$ cat src/rtl/mem_access_ctrl.sv
// Sub-word load/store controller in front of a word-wide, combinational-read DataMemory.
// Latency: load / word store respond 2 edges after accept, sub-word store (RMW) 3, faults 1.
// Backpressure: busy is high outside IDLE; requests seen while busy are dropped, not queued.
//
// Ports:
//   clk, rst                      clock and asynchronous active-high reset
//   req_valid/_write/_size/...    request from the datapath (sampled only when busy=0)
//   busy                          stall to the core
//   resp_valid/resp_rdata         one-cycle completion pulse and extended load data
//   misaligned                    one-cycle fault pulse, coincident with resp_valid
//   mem_addr/_wdata/_read/_write  DataMemory controls; mem_rdata is its combinational output
module mem_access_ctrl (
    input  logic        clk,
    input  logic        rst,
    input  logic        req_valid,
    input  logic        req_write,
    input  logic [1:0]  req_size,
    input  logic        req_unsigned,
    input  logic [31:0] req_addr,
    input  logic [31:0] req_wdata,
    output logic        busy,
    output logic        resp_valid,
    output logic [31:0] resp_rdata,
    output logic        misaligned,
    output logic [31:0] mem_addr,
    output logic [31:0] mem_wdata,
    output logic        mem_read,
    output logic        mem_write,
    input  logic [31:0] mem_rdata
);

    typedef enum logic [2:0] {
        ST_IDLE,
        ST_LOAD,
        ST_STORE,
        ST_RMW_RD,
        ST_RMW_WR
    } state_t;

    localparam logic [1:0] SZ_BYTE = 2'b00;
    localparam logic [1:0] SZ_HALF = 2'b01;
    localparam logic [1:0] SZ_WORD = 2'b10;

    state_t      state_q, state_d;
    logic [31:0] addr_q, addr_d;
    logic [31:0] wdata_q, wdata_d;
    logic [1:0]  size_q, size_d;
    logic        unsigned_q, unsigned_d;
    logic [31:0] merged_q, merged_d;
    logic [31:0] resp_rdata_q, resp_rdata_d;
    logic        resp_valid_q, resp_valid_d;
    logic        misaligned_q, misaligned_d;

    logic        req_fault;
    logic [7:0]  byte_lane;
    logic [15:0] half_lane;
    logic [31:0] load_ext;
    logic [31:0] merged_word;

    // Alignment check on the incoming request; size 11 is never legal.
    always_comb begin
        req_fault = 1'b0;
        case (req_size)
            SZ_BYTE: req_fault = 1'b0;
            SZ_HALF: req_fault = req_addr[0];
            SZ_WORD: req_fault = (req_addr[1:0] != 2'b00);
            default: req_fault = 1'b1;
        endcase
    end

    // Little-endian lane extraction and sign/zero extension of the read word.
    always_comb begin
        byte_lane = 8'h00;
        case (addr_q[1:0])
            2'd0:    byte_lane = mem_rdata[7:0];
            2'd1:    byte_lane = mem_rdata[15:8];
            2'd2:    byte_lane = mem_rdata[23:16];
            default: byte_lane = mem_rdata[31:24];
        endcase
        half_lane = addr_q[1] ? mem_rdata[31:16] : mem_rdata[15:0];
        case (size_q)
            SZ_BYTE: load_ext = {{24{~unsigned_q & byte_lane[7]}}, byte_lane};
            SZ_HALF: load_ext = {{16{~unsigned_q & half_lane[15]}}, half_lane};
            default: load_ext = mem_rdata;
        endcase
    end

    // Read word with the target lane replaced by the low store bits.
    always_comb begin
        merged_word = mem_rdata;
        if (size_q == SZ_BYTE) begin
            case (addr_q[1:0])
                2'd0:    merged_word[7:0]   = wdata_q[7:0];
                2'd1:    merged_word[15:8]  = wdata_q[7:0];
                2'd2:    merged_word[23:16] = wdata_q[7:0];
                default: merged_word[31:24] = wdata_q[7:0];
            endcase
        end else if (addr_q[1]) begin
            merged_word[31:16] = wdata_q[15:0];
        end else begin
            merged_word[15:0] = wdata_q[15:0];
        end
    end

    always_comb begin
        state_d      = state_q;
        addr_d       = addr_q;
        wdata_d      = wdata_q;
        size_d       = size_q;
        unsigned_d   = unsigned_q;
        merged_d     = merged_q;
        resp_rdata_d = resp_rdata_q;
        resp_valid_d = 1'b0;
        misaligned_d = 1'b0;
        case (state_q)
            ST_IDLE: begin
                if (req_valid) begin
                    addr_d     = req_addr;
                    wdata_d    = req_wdata;
                    size_d     = req_size;
                    unsigned_d = req_unsigned;
                    if (req_fault) begin
                        // Faults complete from IDLE without touching memory.
                        resp_valid_d = 1'b1;
                        misaligned_d = 1'b1;
                    end else if (!req_write) begin
                        state_d = ST_LOAD;
                    end else if (req_size == SZ_WORD) begin
                        state_d = ST_STORE;
                    end else begin
                        state_d = ST_RMW_RD;
                    end
                end
            end
            ST_LOAD: begin
                resp_rdata_d = load_ext;
                resp_valid_d = 1'b1;
                state_d      = ST_IDLE;
            end
            ST_STORE: begin
                resp_valid_d = 1'b1;
                state_d      = ST_IDLE;
            end
            ST_RMW_RD: begin
                merged_d = merged_word;
                state_d  = ST_RMW_WR;
            end
            ST_RMW_WR: begin
                resp_valid_d = 1'b1;
                state_d      = ST_IDLE;
            end
            default: begin
                state_d = ST_IDLE;
            end
        endcase
    end

    always_ff @(posedge clk or posedge rst) begin
        if (rst) begin
            state_q      <= ST_IDLE;
            addr_q       <= 32'h0;
            wdata_q      <= 32'h0;
            size_q       <= 2'b00;
            unsigned_q   <= 1'b0;
            merged_q     <= 32'h0;
            resp_rdata_q <= 32'h0;
            resp_valid_q <= 1'b0;
            misaligned_q <= 1'b0;
        end else begin
            state_q      <= state_d;
            addr_q       <= addr_d;
            wdata_q      <= wdata_d;
            size_q       <= size_d;
            unsigned_q   <= unsigned_d;
            merged_q     <= merged_d;
            resp_rdata_q <= resp_rdata_d;
            resp_valid_q <= resp_valid_d;
            misaligned_q <= misaligned_d;
        end
    end

    // Memory strobes decode from state alone, so an async reset drops them at once.
    always_comb begin
        busy      = (state_q != ST_IDLE);
        mem_read  = (state_q == ST_LOAD) || (state_q == ST_RMW_RD);
        mem_write = (state_q == ST_STORE) || (state_q == ST_RMW_WR);
        mem_addr  = {addr_q[31:2], 2'b00};
        case (state_q)
            ST_STORE:  mem_wdata = wdata_q;
            ST_RMW_WR: mem_wdata = merged_q;
            default:   mem_wdata = 32'h0;
        endcase
    end

    assign resp_valid = resp_valid_q;
    assign resp_rdata = resp_rdata_q;
    assign misaligned = misaligned_q;

endmodule

$ cat config.mk
export PLATFORM = asap7
export DESIGN_NAME = mem_access_ctrl
export DESIGN_NICKNAME = d
export VERILOG_FILES = /design/src/rtl/mem_access_ctrl.sv
export SDC_FILE = /design/constraint.sdc
export NUM_CORES = 1
export LEC_CHECK = 0
export BUFFER_PORTS_ARGS = -buffer_cell BUFx4_ASAP7_75t_R
export CAP_MARGIN = 10
export CORE_UTILIZATION = 55
export CORNER = TC
export DETAILED_ROUTE_END_ITERATION = 8
export PLACE_DENSITY = 0.84
export SYNTH_ARGS = -nofsm -noshare
export SYNTH_HDL_FRONTEND = slang
export SYNTH_SLANG_ARGS = --single-unit
export TNS_END_PERCENT = 5
$ cat constraint.sdc
# times in ps, capacitances in fF
create_clock -name clk -period 440 [get_ports clk]
set_clock_uncertainty 10 [all_clocks]
set_input_delay 22 -clock clk [delete_from_list [all_inputs] [get_ports clk]]
set_output_delay 22 -clock clk [all_outputs]
set_load 1 [all_outputs]
=== Word-level counts from Yosys, hierarchy flattened ===
Cells that the tools add are included.

* Equal/unequal tests: 11
* $mul: 0
* Divide/modulo/power cells: 0
* Add/subtract/negate cells: 0
* Bitwise gates (word level): 3
* Shift operators: 0
* Magnitude comparators: 0
* Reduce and logical (&&, ||, !) cells: 12
* Mux-type cells: 21

{| class="wikitable"
|+ Operator list
! cell !! count
|-
| 32-bit case mux with 2 select lines || 2
|-
| 16-bit 2-to-1 mux || 3
|-
| 32-bit 2-to-1 mux || 1
|-
| 8-bit 2-to-1 mux || 4
|-
| 8-bit case mux with 3 select lines || 1
|-
| 2-bit by 1-bit equality test with 1-bit output (second input constant) || 3
|-
| 3-bit by 2-bit equality test with 1-bit output (second input constant) || 2
|-
| 2-bit logical NOT || 3
|-
| 3-bit 2-to-1 mux || 2
|-
| 3-bit case mux with 2 select lines || 1
|-
| 3-bit OR reduction || 2
|-
| 2-bit equality test (second input constant) || 2
|-
| 1-bit 2-to-1 mux || 4
|-
| 2-bit != test (second input constant) || 2
|-
| 2-bit AND reduction || 2
|-
| 3-bit by 1-bit equality test with 1-bit output (second input constant) || 1
|-
| 3-bit equality test (second input constant) || 1
|-
| 3-bit logical NOT || 1
|-
| 1-bit case mux with 3 select lines || 1
|-
| 3-bit nonzero test || 1
|-
| 1-bit AND || 2
|-
| 1-bit logical OR || 2
|-
| 2-bit 2-to-1 mux || 1
|-
| 1-bit case mux with 2 select lines || 1
|-
| other kinds (2) || 2
|}

* Input bits: 103
* Logic and storage cells: 56
* Bits in latches: 0
* Memories kept: 0
* Register bits: 136
* Output and inout port bits: 101
* ROM bits: 0
* Memory bits (writable): 0

=== Longest topological paths before layout ===
Gate-level depths: netlist of the first run.

* Depth after elaboration: 6
* Depth in mapped cells: 8
* Mapped depth without buffers: 5

=== Worst setup path after synthesis of the first run ===
Ideal clock, no wire load.

* Path kind: reg-to-reg
* From: register addr_q[0]
* To: register resp_rdata_q[16] (netlist: resp_rdata[16])
* Cell stages (with the launch flop): 9
* Setup time: 28.4 ps
* Setup slack: 149.9 ps
* Path buffers: 3
* Data arrival time: 251.7 ps
* Period minus slack after synthesis: 290.1 ps
* Data required time: 401.6 ps
* Cell sequence: DFFASRHQNx1 > INVx1 > BUFx2 > AND3x1 > OR4x1 > AND3x1 > BUFx6f > BUFx12f > AOI221x1

* Longest elaborated chain between the ends: 4
* Elaborated cells on any way between the ends: 6
* Classes of those cells: eq/ne: 2; mux: 2; bitwise: 1; reduce/logical: 1

{| class="wikitable"
|+ RTL lines
! element !! line !! text
|-
| start, declared || 45 || <nowiki>logic [31:0] addr_q, addr_d;</nowiki>
|-
| start signal, assigned || 171 || <nowiki>addr_q <= addr_d;</nowiki>
|-
| 2-bit equality test, or another cell as far along || 74 || <nowiki>case (addr_q[1:0])</nowiki>
|-
| 8-bit case mux with 3 select lines (*) || 74 ||
|-
| 1-bit AND (*) || 82 || <nowiki>SZ_BYTE: load_ext = {{24{~unsigned_q & byte_lane[7]}}, byte_lane};</nowiki>
|-
| 32-bit case mux with 2 select lines (*) || 81 || <nowiki>case (size_q)</nowiki>
|-
| end signal, assigned || 176 || <nowiki>resp_rdata_q <= resp_rdata_d;</nowiki>
|-
| end, declared || 50 || <nowiki>logic [31:0] resp_rdata_q, resp_rdata_d;</nowiki>
|}

Mark *: on every way between the ends. The rest lies on a longest branch, timed or not.
A chain may end at the register's enable or synchronous reset.

=== Final worst setup path of the first run ===
* From: register state_q[1]
* To: register wdata_q[10]

* Longest elaborated chain between the ends: 2

{| class="wikitable"
|+ RTL lines
! element !! line !! text
|-
| start, declared || 44 || <nowiki>state_t state_q, state_d;</nowiki>
|-
| start signal, assigned || 170 || <nowiki>state_q <= state_d;</nowiki>
|-
| 3-bit logical NOT || 115 || <nowiki>case (state_q)</nowiki>
|-
| 2-bit AND reduction (no line) || -- ||
|-
| end signal, assigned || 172 || <nowiki>wdata_q <= wdata_d;</nowiki>
|-
| end, declared || 46 || <nowiki>logic [31:0] wdata_q, wdata_d;</nowiki>
|}

Every way passes these cells.

==> run metrics, run 1 <==
outcome=complete, no violations; Final TNS setup=0 ps; clk buf depth=2; sequential fraction of the synthesis area=47.0%; n_diodes=0; Inserted Clock Buffers=17; most frequent cells in the layout=248 x BUFx2, 202 x BUFx4, 136 x DFFASRHQNx1, 136 x TIEHIx1, 95 x INVx1; largest net degree at the start of global routing=71; maximum VDD drop=0.00363 V; total wire length=3030 um; H-tree Lvls=4; first-pass GRT wire length=4590 um; Yosys warning count=1; Core Area=198 um2; P_leak=122 nW; max-cap violations=0; Avg Synthesized Cell Area=0.147 um2; relative slew slack=42.9%; row count=52; Synth area leaders=DFFASRHQNx1 47%, OA21x2 8.6%, NAND2x1 5.8%; FF-to-FF Start=state_q[1]$_DFFE_PP0P_; wire length on M4=452 um; placed cells=1117; Critical Path Start=state_q[1]$_DFFE_PP0P_; post-synth top area cell=DFFASRHQNx1; power per cell area=8750 nW/um2; starting density of the core=55.5%; RR Endpoint=wdata_q[10]$_DFFE_PP0P_; via count=9824; clk root buf=BUFx4; reg2reg path depth=5; min Tclk post-route=389 ps; compound-cell area share of the yosys netlist=30.1%; commonest non-fill, non-tap cell in the layout=BUFx2; Hold Vio Cnt, Final=0; Ports=204; final hold slack=1.31 ps; area grow syn2layout=43.2%; WS Path Type=reg2reg; setup slack at placement=75.4 ps; Critical Path Sink Type=flip-flop; M3 routed WL=1550 um; Placed Instance Area=134 um2; DRC viols=0; Slowest-stage cell, CP=NAND2x1; required time of the critical path=494 ps; nets@finish=1382; Die X=16.1 um; Setup Viol. Count Final=0; Routed M2 length=928 um; CTS tree=built; Post-Layout Cell Count=1396; largest family of logic cells by synthesized area=compound AO/OA/AOI/OAI gates; Routed WL per cell=2.17 um; hold-fix buffers at CTS=232; via/cell ratio=7.04; Crit path largest cell delay=85 ps; CP Max Fanout=64; Placer Congestion=0.578; fin area=157 um2; initial DRC count=283; dpl hpwl=1900 um; PostCTS Resize Cnt=0; post-CTS setup buffer count=0; worst hold path class=in2async; Total GRT Usage=13.9%; total chip power=1.38 mW; Reg2Reg Setup Slack=51 ps; Critical Path End=wdata_q[10]$_DFFE_PP0P_; asr flop ratio synth=100%; die area=260 um2; share of layout cells above drive strength 1=51.9%; first drt pass iteration count=4; Max Clock Freq=2570 MHz; CP startpoint kind=flip-flop; flops & latches, synth=136; vias in the first global route=8871; Finished Core Util=79.5%; final period utilization=88.4%; top cell type's share of synthesized area=47.0%; Yosys cell types=28; xor/xnor cell area share of the yosys netlist=0%; Synth Instances=749; crit-path cells=AND3x1 -> NAND2x1 -> BUFx10 -> OA21x2 -> BUFx2; total grt overflow=0; post-synthesis adder-cell area fraction=0%; setup ws final=51.0 ps; later-pin clock latency in the skew report=85 ps; Clock Pin Slew Worst Setup and Hold Paths=16 ps; clock sinks=136; I/O Buffers=201; worst slew pin tran=183 ps; fin. max-slew vios=0; critical path data arrival time=443 ps; ANT nets after route=0; Die Span Y=16.1 um; Simple-Gate Fraction of Synth Area=13.0%; RSZ-0062 raised after global routing=no; cell area after synthesis=110 um2; Main synth FF type=DFFASRHQNx1
## cells by family after synthesis
logic type	count (synthesis)
compound gates	266
buf+inv	183
simple gates	162
flops	136
other cells	2
## critical path: cells and delay by family (launching register included)
kind | cells | cell delay [ps]
AOI/OAI and AO/OA | 1 | 41
buffers and inverters | 2 | 84
DFF | 1 | 73
and+or+nand+nor | 2 | 120
## final cells by class
type | count | area, um2
clock buffer | 21 | 3.97
clock inverter | 11 | 1.11
fill | 825 | 40.7
tie | 138 | 6.04
tap | 104 | 3.03
timing repair buffer | 461 | 39.9
sequential | 136 | 51.6
multi-input combinational | 428 | 47.3
inverter | 97 | 4.30
## cell usage after synthesis (5+ instances only)
cell         number
OR2x2            35
AO21x1           18
OR3x1             7
AO221x1          19
OAI21x1           8
OAI22x1          40
AO22x1            8
INVx1            96
NAND2x1          73
AOI21x1          23
AND2x2           16
DFFASRHQNx1     136
AND3x1           29
OA22x2            5
BUFx2            81
OA21x2           93
AOI221x1         15
AOI22x1          12
OA211x2          21
## state kept, by name (all words and copies together) (netlist names)
signal and flops:
size_q 2, addr_q 32, unsigned_q 1, merged_q 32, misaligned 1, resp_valid 1
resp_rdata 32, wdata_q 32, state_q 3
## worst min path at each step
stage / end / slack, ps / cells past startpoint
6_report: addr_q[17]$_DFFE_PP0P_ / 1 / 4
2_1_floorplan: state_q[1]$_DFFE_PP0P_ / 14 / 1
4_1_cts: merged_q[4]$_DFFE_PP0P_ / -21 / 4
3_3_place_gp: state_q[1]$_DFFE_PP0P_ / 40 / 2
5_1_grt: merged_q[7]$_DFFE_PP0P_ / -0.4 / 5
3_5_place_dp: state_q[1]$_DFFE_PP0P_ / 40 / 2
## where the power goes
part           total (mW)  leakage (nW)  internal (mW)  switching [mW]
combinational       0.459          90.1          0.259           0.200
clock               0.362          7.20          0.198           0.164
sequential          0.554          25.1          0.469          0.0852
## layer usage
metal | track usage, % | up-vias | part of all wire (%)
M6 | 0 | 0 | 0
M7 | 0 | - | 0
M3 | 29.0 | 1013 | 51
M1 | - | 3465 | -
M5 | 3.46 | 0 | 3.3
M4 | 5.40 | 139 | 15
M2 | 29.9 | 5207 | 31
(Power assumes the default switching activity.)
==> run 2: changes to the inputs <==
--- a/config.mk
+++ b/config.mk
@@ -11,6 +11,7 @@
 export CORNER = TC
 export DETAILED_ROUTE_END_ITERATION = 8
 export PLACE_DENSITY = 0.84
+export RECOVER_POWER = 25
 export SYNTH_ARGS = -nofsm -noshare
 export SYNTH_HDL_FRONTEND = slang
 export SYNTH_SLANG_ARGS = --single-unit
==> constraint.sdc (replaced) <==
# times in ps, capacitances in fF
create_clock -name clk -period 440 [get_ports clk]
set_clock_uncertainty 10 [all_clocks]
set_input_delay 22 -clock clk [delete_from_list [all_inputs] [get_ports clk]]
set_output_delay 22 -clock clk [all_outputs]
set_load 0.5 [all_outputs]
==> run metrics, run 2 (synthesis gave the netlist of run 1 again) <==
Critical Path Sink Type=async pin; nets@finish=1382; first drt pass iteration count=4; Ports=204; max-cap violations=1; commonest non-fill, non-tap cell in the layout=BUFx2; share of layout cells above drive strength 1=51.8%; H-tree Lvls=4; vias in the first global route=8871; M4 GRT Util=5.40%; starting density of the core=55.5%; Routed WL per cell=2.17 um; Core Area=198 um2; GR Layer Usage M3=29.0%; area grow syn2layout=43.1%; Hold Path Depth=5; failing checks=max-capacitance violations, max-slew violations; Total GRT Usage=13.9%; Setup Viol. Count Final=0; row count=52; ANT nets after route=0; relative slew slack=-92.1%; critical path data arrival time=486 ps; DRC viols=0; via/cell ratio=7.03; fin. max-slew vios=71; Die X=16.1 um; area occupied by multi-input gates=47.3 um2; M3 routed WL=1550 um; post-CTS setup buffer count=0; WS Path Type=in2async; number of fill cells=827; register area=51.6 um2; Reg2Reg Setup Slack=52 ps; clock sinks=136; total chip power=1.37 mW; min Tclk post-route=397 ps; first-pass GRT wire length=4590 um; later-pin clock latency in the skew report=85 ps; required time of the critical path=529 ps; total wire length=3030 um; setup slack at placement=75.4 ps; placed cells=1117; CP startpoint kind=primary input; Hold Path End=merged_q[7]$_DFFE_PP0P_; GR peak layer=M2; CP Max Fanout=70; Clock Pin Slew Worst Setup and Hold Paths=15 ps; Post-Layout Cell Count=1396; worst hold path class=in2reg; maximum VDD drop=0.00363 V; Global Route M2 Usage=29.9%; Final TNS setup=0 ps; RSZ-0062 raised after global routing=no; final hold slack=2.23 ps; initial DRC count=283; largest net degree at the start of global routing=71; hold wc startpoint=mem_rdata[7]; CTS tree=built; PostCTS Resize Cnt=0; FF-to-FF Start=state_q[1]$_DFFE_PP0P_; Hold Vio Cnt, Final=0; RR Endpoint=wdata_q[10]$_DFFE_PP0P_; total grt overflow=0; power per cell area=8690 nW/um2; final period utilization=90.2%; clk root buf=BUFx4; dpl hpwl=1900 um; clk buf depth=2; wire length on M4=453 um; n_diodes=0; P_leak=122 nW; via count=9818; Inserted Clock Buffers=17; setup ws final=43.3 ps; most frequent cells in the layout=248 x BUFx2, 202 x BUFx4, 136 x DFFASRHQNx1, 136 x TIEHIx1, 96 x INVx1; Routed M2 length=927 um; I/O Buffers=201; outcome=complete, but fails checks; Finished Core Util=79.4%; Placed Instance Area=134 um2; fin area=157 um2; Placer Congestion=0.578; reg2reg path depth=5; Die Span Y=16.1 um; Max Clock Freq=2520 MHz; worst slew pin tran=615 ps; die area=260 um2
## run 2: worst max-delay path by stage
stage                           start                          to  slack [ps]  depth (start not counted)
2_1_floorplan                     rst       addr_q[0]$_DFFE_PP0P_          41                          1
3_3_place_gp    size_q[1]$_DFFE_PP0P_  resp_rdata[19]$_DFFE_PP0P_          87                          5
3_5_place_dp    size_q[1]$_DFFE_PP0P_  resp_rdata[21]$_DFFE_PP0P_          75                          5
4_1_cts        state_q[2]$_DFFE_PP0P_                   mem_write          68                          5
5_1_grt                           rst  resp_rdata[10]$_DFFE_PP0P_          30                          5
6_report                          rst     merged_q[2]$_DFFE_PP0P_          43                          5
## run 2: layout make-up
cell class	count	share of cell area [%]
repair buffers	461	25.4
inverters	97	2.71
clock buffers	21	2.52
tie cells	138	3.84
well taps	104	1.93
clock inverters	11	0.705
multi-input cells	428	30.1
flip-flops and latches	136	32.8
## run 2: timing repair
action                                  CTS  global route
hold buffers                            232            15
endpoints found under the setup margin    0             0
endpoints found under the hold margin   203            19
## run 2: power breakdown
| group | leakage (nW) | switching, mW | internal (mW) |
|---|---|---|---|
| sequential | 25.1 | 0.0852 | 0.469 |
| combinational | 90.0 | 0.190 | 0.259 |
| clock | 7.20 | 0.164 | 0.198 |
| total | 122 | 0.439 | 0.926 |
## run 2: critical path: stages
cell and delay (ps):
BUFx2 15, BUFx4 24, BUFx2 19, INVx1 247
BUFx10 114
## run 2: layer usage
layer	part of all wire (%)	up-vias
M4	15	139
M3	51	1011
M6	0	0
M1	-	3465
M7	0	-
M2	31	5203
M5	3.3	0
==> run 3: changes to the inputs <==
--- a/config.mk
+++ b/config.mk
@@ -10,6 +10,7 @@
 export CORE_UTILIZATION = 55
 export CORNER = TC
 export DETAILED_ROUTE_END_ITERATION = 8
+export GPL_TIMING_DRIVEN = 0
 export PLACE_DENSITY = 0.84
 export RECOVER_POWER = 25
 export SYNTH_ARGS = -nofsm -noshare
==> constraint.sdc (replaced) <==
# times in ps, capacitances in fF
create_clock -name clk -period 445 [get_ports clk]
set_clock_uncertainty 10 [all_clocks]
set_input_delay 22.25 -clock clk [delete_from_list [all_inputs] [get_ports clk]]
set_output_delay 22.25 -clock clk [all_outputs]
set_load 0.5 [all_outputs]
==> run metrics, run 3 (synthesis gave the netlist of run 1 again) <==
Finished Core Util=82.4%; outcome=complete, no violations; area grow syn2layout=48.5%; starting density of the core=55.5%; share of layout cells above drive strength 1=54.5%; Placer Congestion=0.581; DRC viols=0; CP startpoint kind=flip-flop; P_leak=129 nW; CP Max Fanout=10; critical path data arrival time=344 ps; I/O Buffers=201; die area=260 um2; Die X=16.1 um; Core Area=198 um2; WS Path Type=reg2out; via count=10000; first-pass GRT wire length=4850 um; Inserted Clock Buffers=17; later-pin clock latency in the skew report=84 ps; Clock Pin Slew Worst Setup and Hold Paths=15 ps; n_diodes=0; largest net degree at the start of global routing=53; H-tree Lvls=4; min Tclk post-route=377 ps; initial DRC count=327; fin area=163 um2; Critical Path Sink Type=output port; CTS tree=built; placed cells=1192; worst slew pin tran=238 ps; Ports=204; first drt pass iteration count=4; commonest non-fill, non-tap cell in the layout=BUFx2; Post-Layout Cell Count=1472; most frequent cells in the layout=332 x BUFx2, 202 x BUFx4, 136 x DFFASRHQNx1, 136 x TIEHIx1, 95 x INVx1; required time of the critical path=413 ps; Hold Vio Cnt, Final=0; maximum VDD drop=0.00327 V; Placed Instance Area=140 um2; Setup Viol. Count Final=0; power per cell area=8480 nW/um2; final period utilization=84.6%; post-CTS setup buffer count=0; clock sinks=136; Routed WL per cell=2.15 um; final hold slack=2.21 ps; Die Span Y=16.1 um; total wire length=3160 um; clk buf depth=2; via/cell ratio=6.81; Total GRT Usage=14.7%; Max Clock Freq=2650 MHz; total grt overflow=0; dpl hpwl=2110 um; setup slack at placement=133 ps; ANT nets after route=0; clk root buf=BUFx4; fin. max-slew vios=0; row count=52; vias in the first global route=9328; relative slew slack=25.6%; worst hold path class=in2reg; max-cap violations=0; RSZ-0062 raised after global routing=no; nets@finish=1459; setup ws final=68.3 ps
==> run 3: cell count changes in the layout (fill, tap and decap cells not counted), sizes merged <==
cell / previous run / this run
CKINVDC: 0 / 1
INV: 108 / 104
BUF: 482 / 561
==> run 3: power breakdown <==
group	switching, mW	leakage [nW]	internal, mW	total (mW)
combinational	0.198	96.4	0.275	0.473
sequential	0.0816	25.1	0.464	0.545
clock	0.151	7.43	0.214	0.365
total	0.430	129	0.953	1.38
==> run 3: area by class of cell <==
type / instances / area [um2]
clock inverters: 8 / 0.919
repair buffers: 452 / 38.8
clock buffers: 23 / 4.48
multi-input cells: 428 / 47.3
flip-flops and latches: 136 / 51.6
fillers: 801 / 34.8
inverters: 97 / 4.30
plain buffers: 86 / 6.63
well taps: 104 / 3.03
tie cells: 138 / 6.04
==> run 3: worst max-delay path: stages, from the launching register on <==
cell and delay (ps):
DFFASRHQNx1 68, INVx1 22, OR3x1 32, BUFx2 31
BUFx2 50, OAI22x1 24, BUFx4 30
==> run 3: worst paths after layout <==
path / startpoint / to / slack [ps] / cells after the start
hold / removal: mem_rdata[9] / merged_q[9]$_DFFE_PP0P_ / 2 / 5
setup reg to reg: addr_q[0]$_DFFE_PP0P_ / resp_rdata[17]$_DFFE_PP0P_ / 125 / 8
max in group asynchronous: rst / wdata_q[1]$_DFFE_PP0P_ / 176 / 7
setup / recovery: state_q[0]$_DFFE_PP0P_ / mem_wdata[16] / 68 / 6
hold reg to reg: resp_rdata[15]$_DFFE_PP0P_ / resp_rdata[15]$_DFFE_PP0P_ / 47 / 1
min in group asynchronous: rst / addr_q[19]$_DFFE_PP0P_ / 41 / 6
==> run 3: what timing repair did <==
action                                  CTS  global route
resized for setup                         0             0
hold buffers                            242             7
endpoints found under the hold margin   169             7
endpoints found under the setup margin    0             0
==> run 3: metal layers <==
layer | track usage (%) | share of wire, % | up-vias | wire [um]
M3 | 31.0 | 51 | 941 | 1620
M5 | 3.18 | 3.1 | 2 | 98
M6 | 0 | 0.032 | 0 | 1
M4 | 5.72 | 15 | 129 | 482
M7 | 0 | 0 | - | 0
M1 | - | - | 3618 | -
M2 | 31.7 | 30 | 5333 | 961
==> run 3: metrics by stage <==
step	power, mW	TNS (ps)
2_1_floorplan	0.808	0
3_3_place_gp	0.962	-8766
3_5_place_dp	0.966	0
4_1_cts	1.37	0
5_1_grt	1.42	0
6_report	1.38	0
